`src/rtl/vms_pkg.sv`:
```
`default_nettype none
// ============================================================================
// Module   : vms_pkg
// Brief    : Shared types and opcode constants for the vector memory sequencer.
// Revision : 1.0 - initial release
// ============================================================================
package vms_pkg;

    typedef enum logic [1:0] {
        IDLE   = 2'd0,
        ACCESS = 2'd1,
        DONE   = 2'd2,
        ERR    = 2'd3
    } vms_state_t;

    typedef enum logic {
        OP_LOAD  = 1'b0,
        OP_STORE = 1'b1
    } vms_op_t;

    localparam logic [1:0] VLOAD    = 2'b10;
    localparam logic [1:0] VSTORE   = 2'b11;
    localparam logic [1:0] MEM_TYPE = 2'b00;

    // Decode helper for control_unit: true for "cargar vector" / "guardar vector".
    function automatic logic is_vec_mem(input logic [1:0] instruction_type,
                                        input logic [4:0] opcode);
        return (instruction_type == MEM_TYPE) &&
               ((opcode[4:3] == VLOAD) || (opcode[4:3] == VSTORE));
    endfunction

endpackage
`default_nettype wire

```
`src/rtl/vector_mem_sequencer_if.sv`:
```
`default_nettype none
// ============================================================================
// Module   : vector_mem_sequencer_if
// Brief    : Single-port scalar data memory bus (request/ack handshake).
// Revision : 1.0 - initial release
// ============================================================================
interface vector_mem_sequencer_if #(
    parameter int AW = 16,
    parameter int DW = 8
);
    logic          req;
    logic          we;
    logic [AW-1:0] addr;
    logic [DW-1:0] wdata;
    logic [DW-1:0] rdata;
    logic          ack;

    modport master (output req, we, addr, wdata, input rdata, ack);
    modport slave  (input req, we, addr, wdata, output rdata, ack);
endinterface
`default_nettype wire

```
`src/rtl/vms_lane_buffer.sv`:
```
`default_nettype none
// ============================================================================
// Module   : vms_lane_buffer
// Brief    : LANES x DW register with bulk load, lane-indexed write and read.
// Revision : 1.0 - initial release
// ============================================================================
module vms_lane_buffer
    import vms_pkg::*;
#(
    parameter int LANES = 4,
    parameter int DW    = 8,
    parameter int LW    = 2
) (
    input  wire logic                clk,
    input  wire logic                rst,
    input  wire logic                i_load_all,
    input  wire logic [LANES*DW-1:0] i_load_data,
    input  wire logic                i_wr_en,
    input  wire logic [LW-1:0]       i_wr_lane,
    input  wire logic [DW-1:0]       i_wr_data,
    input  wire logic [LW-1:0]       i_rd_lane,
    output logic      [DW-1:0]       o_rd_data,
    output logic      [LANES*DW-1:0] o_q
);

    logic [DW-1:0] r_lane_q [LANES];

    always_ff @(posedge clk) begin
        if (rst) begin
            for (int i = 0; i < LANES; i++) r_lane_q[i] <= '0;
        end else if (i_load_all) begin
            for (int i = 0; i < LANES; i++) r_lane_q[i] <= i_load_data[i*DW +: DW];
        end else if (i_wr_en) begin
            r_lane_q[i_wr_lane] <= i_wr_data;
        end
    end

    assign o_rd_data = r_lane_q[i_rd_lane];

    for (genvar g = 0; g < LANES; g++) begin : g_pack
        assign o_q[g*DW +: DW] = r_lane_q[g];
    end

endmodule
`default_nettype wire

```
`src/rtl/vector_mem_sequencer.sv`:
```
`default_nettype none
// ============================================================================
// Module   : vector_mem_sequencer
// Brief    : Splits a vector load/store into LANES scalar memory accesses and
//            stalls the pipeline meanwhile. Optional ack watchdog: VMS_TIMEOUT_EN.
// Revision : 1.0 - initial release
// ============================================================================
module vector_mem_sequencer
    import vms_pkg::*;
#(
    parameter int LANES          = 4,
    parameter int DW             = 8,
    parameter int AW             = 16,
    parameter int STRIDE         = 1,
    parameter int TIMEOUT_CYCLES = 64
) (
    input  wire logic                clk,
    input  wire logic                rst,
    input  wire logic                start_load,
    input  wire logic                start_store,
    input  wire logic [AW-1:0]       base_addr,
    input  wire logic [LANES*DW-1:0] vec_wdata,
    vector_mem_sequencer_if.master   mem,
    output logic      [LANES*DW-1:0] vreg_wdata,
    output logic                     vreg_we,
    output logic                     stall,
    output logic                     done,
    output logic                     err
);

    localparam int LW = (LANES > 1) ? $clog2(LANES) : 1;
    localparam logic [LW-1:0] C_LAST_LANE = LW'(LANES - 1);

    if (LANES < 1 || TIMEOUT_CYCLES < 1) begin : g_param_check
        $error("vector_mem_sequencer: LANES and TIMEOUT_CYCLES must be >= 1");
    end

    vms_state_t          r_state;
    vms_state_t          w_state_next;
    vms_op_t             r_op;
    logic [AW-1:0]       r_base;
    logic [LW-1:0]       r_lane;
    logic [LANES*DW-1:0] r_vreg_hold;
    logic [LANES*DW-1:0] w_buf_q;
    logic [DW-1:0]       w_lane_wdata;
    logic [AW-1:0]       w_addr;
    logic                w_start;
    logic                w_accept;
    logic                w_lane_ack;

    assign w_start    = start_load | start_store;
    assign w_accept   = (r_state == IDLE) && w_start;
    assign w_lane_ack = (r_state == ACCESS) && mem.ack;
    assign w_addr     = r_base + AW'(int'(r_lane) * STRIDE);

    // Bulk-loaded at start (store data); lanes overwritten as load reads return.
    vms_lane_buffer #(
        .LANES (LANES),
        .DW    (DW),
        .LW    (LW)
    ) u_lane_buffer (
        .clk         (clk),
        .rst         (rst),
        .i_load_all  (w_accept),
        .i_load_data (vec_wdata),
        .i_wr_en     (w_lane_ack && (r_op == OP_LOAD)),
        .i_wr_lane   (r_lane),
        .i_wr_data   (mem.rdata),
        .i_rd_lane   (r_lane),
        .o_rd_data   (w_lane_wdata),
        .o_q         (w_buf_q)
    );

`ifdef VMS_TIMEOUT_EN
    localparam int TW = $clog2(TIMEOUT_CYCLES + 1);
    logic [TW-1:0] r_wait;
    logic          r_err;
    logic          w_timeout;

    assign w_timeout = (r_wait == TW'(TIMEOUT_CYCLES - 1));

    always_ff @(posedge clk) begin
        if (rst) begin
            r_wait <= '0;
            r_err  <= 1'b0;
        end else begin
            r_wait <= ((r_state == ACCESS) && !mem.ack) ? r_wait + 1'b1 : '0;
            if (w_state_next == ERR) r_err <= 1'b1;
        end
    end

    assign err = r_err;
`else
    assign err = 1'b0;
`endif

    always_comb begin
        w_state_next = r_state;
        case (r_state)
            IDLE:   if (w_start) w_state_next = ACCESS;
            ACCESS: begin
                if (mem.ack) begin
                    if (r_lane == C_LAST_LANE) w_state_next = DONE;
`ifdef VMS_TIMEOUT_EN
                end else if (w_timeout) begin
                    w_state_next = ERR;
`endif
                end
            end
            DONE:    w_state_next = IDLE;
            ERR:     w_state_next = IDLE;
            default: w_state_next = IDLE;
        endcase
    end

    always_ff @(posedge clk) begin
        if (rst) begin
            r_state     <= IDLE;
            r_op        <= OP_LOAD;
            r_base      <= '0;
            r_lane      <= '0;
            r_vreg_hold <= '0;
        end else begin
            r_state <= w_state_next;
            if (w_accept) begin
                // Load has priority when both requests arrive together.
                r_op   <= start_load ? OP_LOAD : OP_STORE;
                r_base <= base_addr;
                r_lane <= '0;
            end else if (w_lane_ack && (r_lane != C_LAST_LANE)) begin
                r_lane <= r_lane + 1'b1;
            end
            if ((r_state == DONE) && (r_op == OP_LOAD)) r_vreg_hold <= w_buf_q;
        end
    end

    assign mem.req    = (r_state == ACCESS);
    assign mem.we     = (r_state == ACCESS) && (r_op == OP_STORE);
    assign mem.addr   = (r_state == ACCESS) ? w_addr : '0;
    assign mem.wdata  = (r_state == ACCESS) ? w_lane_wdata : '0;

    assign done       = (r_state == DONE) || (r_state == ERR);
    assign vreg_we    = (r_state == DONE) && (r_op == OP_LOAD);
    assign vreg_wdata = vreg_we ? w_buf_q : r_vreg_hold;
    assign stall      = w_start || (r_state == ACCESS);

endmodule
`default_nettype wire

```
`src/flat_wrapper.sv`:
```
// flat-port wrapper written by rule: the top's interface ports become plain ports
module vector_mem_sequencer_flat import vms_pkg::*;
#(
    parameter int LANES          = 4,
    parameter int DW             = 8,
    parameter int AW             = 16,
    parameter int STRIDE         = 1,
    parameter int TIMEOUT_CYCLES = 64
)
  (clk, rst, start_load, start_store, base_addr, vec_wdata, vreg_wdata, vreg_we, stall, done, err, mem_req, mem_we, mem_addr, mem_wdata, mem_rdata, mem_ack);
  vector_mem_sequencer_if #(.AW(AW), .DW(DW)) mem_i ();
  input  wire logic clk;
  input  wire logic rst;
  input  wire logic start_load;
  input  wire logic start_store;
  input  wire logic [AW-1:0] base_addr;
  input  wire logic [LANES*DW-1:0] vec_wdata;
  output logic      [LANES*DW-1:0] vreg_wdata;
  output logic vreg_we;
  output logic stall;
  output logic done;
  output logic err;
  output wire logic [$bits(mem_i.req)-1:0] mem_req;
  output wire logic [$bits(mem_i.we)-1:0] mem_we;
  output wire logic [$bits(mem_i.addr)-1:0] mem_addr;
  output wire logic [$bits(mem_i.wdata)-1:0] mem_wdata;
  input wire logic [$bits(mem_i.rdata)-1:0] mem_rdata;
  input wire logic [$bits(mem_i.ack)-1:0] mem_ack;
  assign mem_req = mem_i.req;
  assign mem_we = mem_i.we;
  assign mem_addr = mem_i.addr;
  assign mem_wdata = mem_i.wdata;
  assign mem_i.rdata = mem_rdata;
  assign mem_i.ack = mem_ack;
  vector_mem_sequencer #(.LANES(LANES), .DW(DW), .AW(AW), .STRIDE(STRIDE), .TIMEOUT_CYCLES(TIMEOUT_CYCLES)) u_core (.clk(clk), .rst(rst), .start_load(start_load), .start_store(start_store), .base_addr(base_addr), .vec_wdata(vec_wdata), .mem(mem_i), .vreg_wdata(vreg_wdata), .vreg_we(vreg_we), .stall(stall), .done(done), .err(err));
endmodule
```
`config.mk`:
```
export PLATFORM = asap7
export DESIGN_NAME = vector_mem_sequencer_flat
export DESIGN_NICKNAME = d
export VERILOG_FILES = /design/src/rtl/vms_pkg.sv /design/src/rtl/vector_mem_sequencer_if.sv /design/src/rtl/vms_lane_buffer.sv /design/src/rtl/vector_mem_sequencer.sv /design/src/flat_wrapper.sv
export SDC_FILE = /design/constraint.sdc
export NUM_CORES = 1
export LEC_CHECK = 0
export BUFFER_PORTS_ARGS = -buffer_cell BUFx2_ASAP7_75t_R
export CORE_MARGIN = 1.2
export CORE_UTILIZATION = 38
export CORNER = TC
export CTS_CLUSTER_SIZE = 16
export DETAILED_ROUTE_END_ITERATION = 12
export GPL_TIMING_DRIVEN = 0
export SYNTH_ARGS = -nofsm -noshare
export SYNTH_HDL_FRONTEND = slang
export SYNTH_SLANG_ARGS = --single-unit
```
`constraint.sdc`:
```
# times in ps, capacitances in fF
create_clock -name clk -period 1020 [get_ports clk]
set_input_delay 306 -clock clk [delete_from_list [all_inputs] [get_ports clk]]
set_output_delay 306 -clock clk [all_outputs]
set_load 1 [all_outputs]
```
==> flow_summary.ini <==
[placed_design]
dpl_worst_slack_ps = 342
dp_cells = 671
portBuffers = 120
dpl.hpwl_um = 1300
gp_congestion = 0.554
placed_area_um2 = 75.0

[logic_synthesis]
synth.most_common_cell = DFFHQNx1
ys_warn_count = 1
synthTopCellsByArea = DFFHQNx1 (40%), AOI211x1 (8.8%), AOI21x1 (6.2%)
synth_cell_types = 33
yosysSeqAreaShare = 0.399
ys_seq_elements = 87
syn_area_um2 = 63.6
synthFlopType = DFFHQNx1
synth-async-reset-ratio = 0
synth_top_area_frac = 0.399
synth_commonest_cells = DFFHQNx1 (87), INVx1 (59), AND2x2 (35)
syn_nets = 519
syn_inst = 457
synth.largest_area_cell = DFFHQNx1
syn_area_per_cell_um2 = 0.139

[grt]
grt_pass1_wl_um = 2440
track_usage = 0.0845
grt_max_degree = 15
grt_pass1_vias = 4678
gr-total-overflow = 0

[setup_path]
r2r_end = u_core.u_lane_buffer.r_lane_q[2][6]
worstSetupStartpointType = register
cp_slowest_cell = DFFHQNx1
setup.worst_path.end_class = output port
startpoint = u_core.r_lane[0]
r2r_start = u_core.r_state[1]
crit_required_ps = 714
path_cells = OR2x2 -> FAx1 -> INVx1 -> OR4x2 -> BUFx6f -> OR3x1 -> AOI21x1 -> BUFx2
crit_end = mem_addr[10]
crit_path_max_incr_delay_ps = 69
crit_type = reg2out
reg2reg_slack_ps = 756
arrival_ps = 391
critical_path.max_fanout = 10
rr_worst_depth = 5

[sta]
setup_viol = 0
fin_crit_ps = 697
tightest_slew_ps = 66.1
finalMaxSlewViolations = 0
setup_tns_ps = 0
whs_ps = 60.5
slew-limit-headroom = 0.793
max_freq_mhz = 1440
fin_ws_ps = 323
hold_violations = 0
clock_skew_ps = 3.88
post-route-period-util = 0.683
rsz0062_at_grt = no

[clock_tree]
cts-buffers-inserted = 9
clockBufferDepth = 2
cts_htree_levels = 3
cts_tree = built
cts-root-buf = BUFx4
cts_sinks = 87
hold_buffers = 0
postCtsSetupBuffers = 0
clk_pin_slew_ps = 27
clkLatencyLatePin_ps = 65
post_cts_resized = 0

[floorplanning]
die_w_um = 15.3
start_util = 0.390
dieArea_um2 = 235
ios = 123
dieHeight_um = 15.3
coreArea_um2 = 163
rows = 47

[power_and_ir_drop]
ir_drop_mv = 1.13
p_per_area_mw_per_mm2 = 3060
p_leak_nw = 73.5

[worst_hold_path]
min_path_type = reg2reg

[detailed_routing]
drc_errors = 0
finalWirelength_um = 1600
wl_per_cell_um = 2.33
drtAntennaViolNets = 0
num_vias = 4909
viasPerCell = 7.15
drt_pass1_iterations = 4
drt_first_iter_violations = 167

[final_layout]
instances_no_fill = 687
syn2layout_area_growth_pct = 22.2
layout-drive-gt1-share = 0.455
diodes = 0
fin_area_um2 = 77.6
fin_nets = 650

[job]
cap_violations = 0

[run_status]
status = completed
## layout make-up
| cell class | instances | area [um^2] |
|---|---|---|
| fillers | 879 | 85.5 |
| multi-input cells | 279 | 33.2 |
| flip-flops and latches | 87 | 25.4 |
| repair buffers | 120 | 8.75 |
| well taps | 94 | 2.74 |
| inverters | 61 | 2.70 |
| clock buffers | 15 | 2.52 |
| plain buffers | 29 | 2.27 |
| clock inverters | 1 | 0.0729 |
| tie cells | 1 | 0.0437 |
## flip-flops by register name (all words and copies together), names as in the netlist, named ones only
signal,cells
u_core.r_base,16
u_core.r_vreg_hold,32
u_core.r_state,2
u_core.r_lane,2
u_core.u_lane_buffer.r_lane_q,32
u_core.r_op,1
## cells in the final DEF (no fill, tap or decap), drive strengths merged, types with 3 or more instances in the layout
cell / instances
AND2: 36
AND3: 25
AO21: 3
AO22: 17
AO221: 15
AO222: 17
AOI21: 34
AOI211: 32
BUF: 164
DFFHQN: 87
INV: 62
NAND2: 20
NOR2: 7
OA21: 15
OA211: 22
OAI21: 6
OR2: 6
OR3: 9
OR4: 7
OR5: 3
XNOR2: 3
## through the flow
| step | utilization | power (mW) |
|---|---|---|
| 2_1_floorplan | - | 0.145 |
| 3_3_place_gp | 0.460 | 0.157 |
| 3_5_place_dp | 0.460 | 0.157 |
| 4_1_cts | 0.476 | 0.239 |
| 5_1_grt | 0.476 | 0.244 |
| 6_report | 0.476 | 0.238 |
## how the worst min path moves through the flow
stage                                   to  depth (start not counted)  slack [ps]                   start
floorplan            u_core.r_vreg_hold[0]                          1          59   u_core.r_vreg_hold[0]
global route        u_core.r_vreg_hold[28]                          1          62  u_core.r_vreg_hold[28]
detailed placement  u_core.r_vreg_hold[25]                          1          61  u_core.r_vreg_hold[25]
CTS                 u_core.r_vreg_hold[25]                          1          61  u_core.r_vreg_hold[25]
finish              u_core.r_vreg_hold[29]                          1          61  u_core.r_vreg_hold[29]
global placement    u_core.r_vreg_hold[24]                          1          61  u_core.r_vreg_hold[24]
## layer usage
layer	GRT usage	wire [um]	vias up
M7	0	0	-
M4	0.0271	156	78
M3	0.157	704	288
M2	0.198	670	2630
M1	-	-	1913
M6	0	0	0
M5	0.0318	73	0
## critical path: cells and delay by family, from the launching register on
family / cells / cell delay, ps
adder cells (fa/ha/maj): 1 / 32
AND/OR/NAND/NOR: 3 / 126
buffers and inverters: 3 / 84
flip-flops: 1 / 69
AO/OA/AOI/OAI: 1 / 13
## logic make-up (layout without fill, tap and decap cells)
logic type	count (synthesis)	after routing	synth area share
flip-flops	87	87	0.399
XOR/XNOR	4	4	0.0101
buffers and inverters	90	226	0.0782
adder cells (fa/ha/maj)	1	1	0.00321
AO/OA/AOI/OAI	161	161	0.346
other	1	1	0.000688
AND/OR/NAND/NOR	113	113	0.162
## report_power, final
part	internal [mW]	total (mW)	switching [mW]
registers	0.109	0.115	0.00592
clock network	0.0498	0.0854	0.0357
logic	0.0193	0.0372	0.0178
total	0.178	0.238	0.0594
Note: power is estimated with default switching activity, not from simulation.
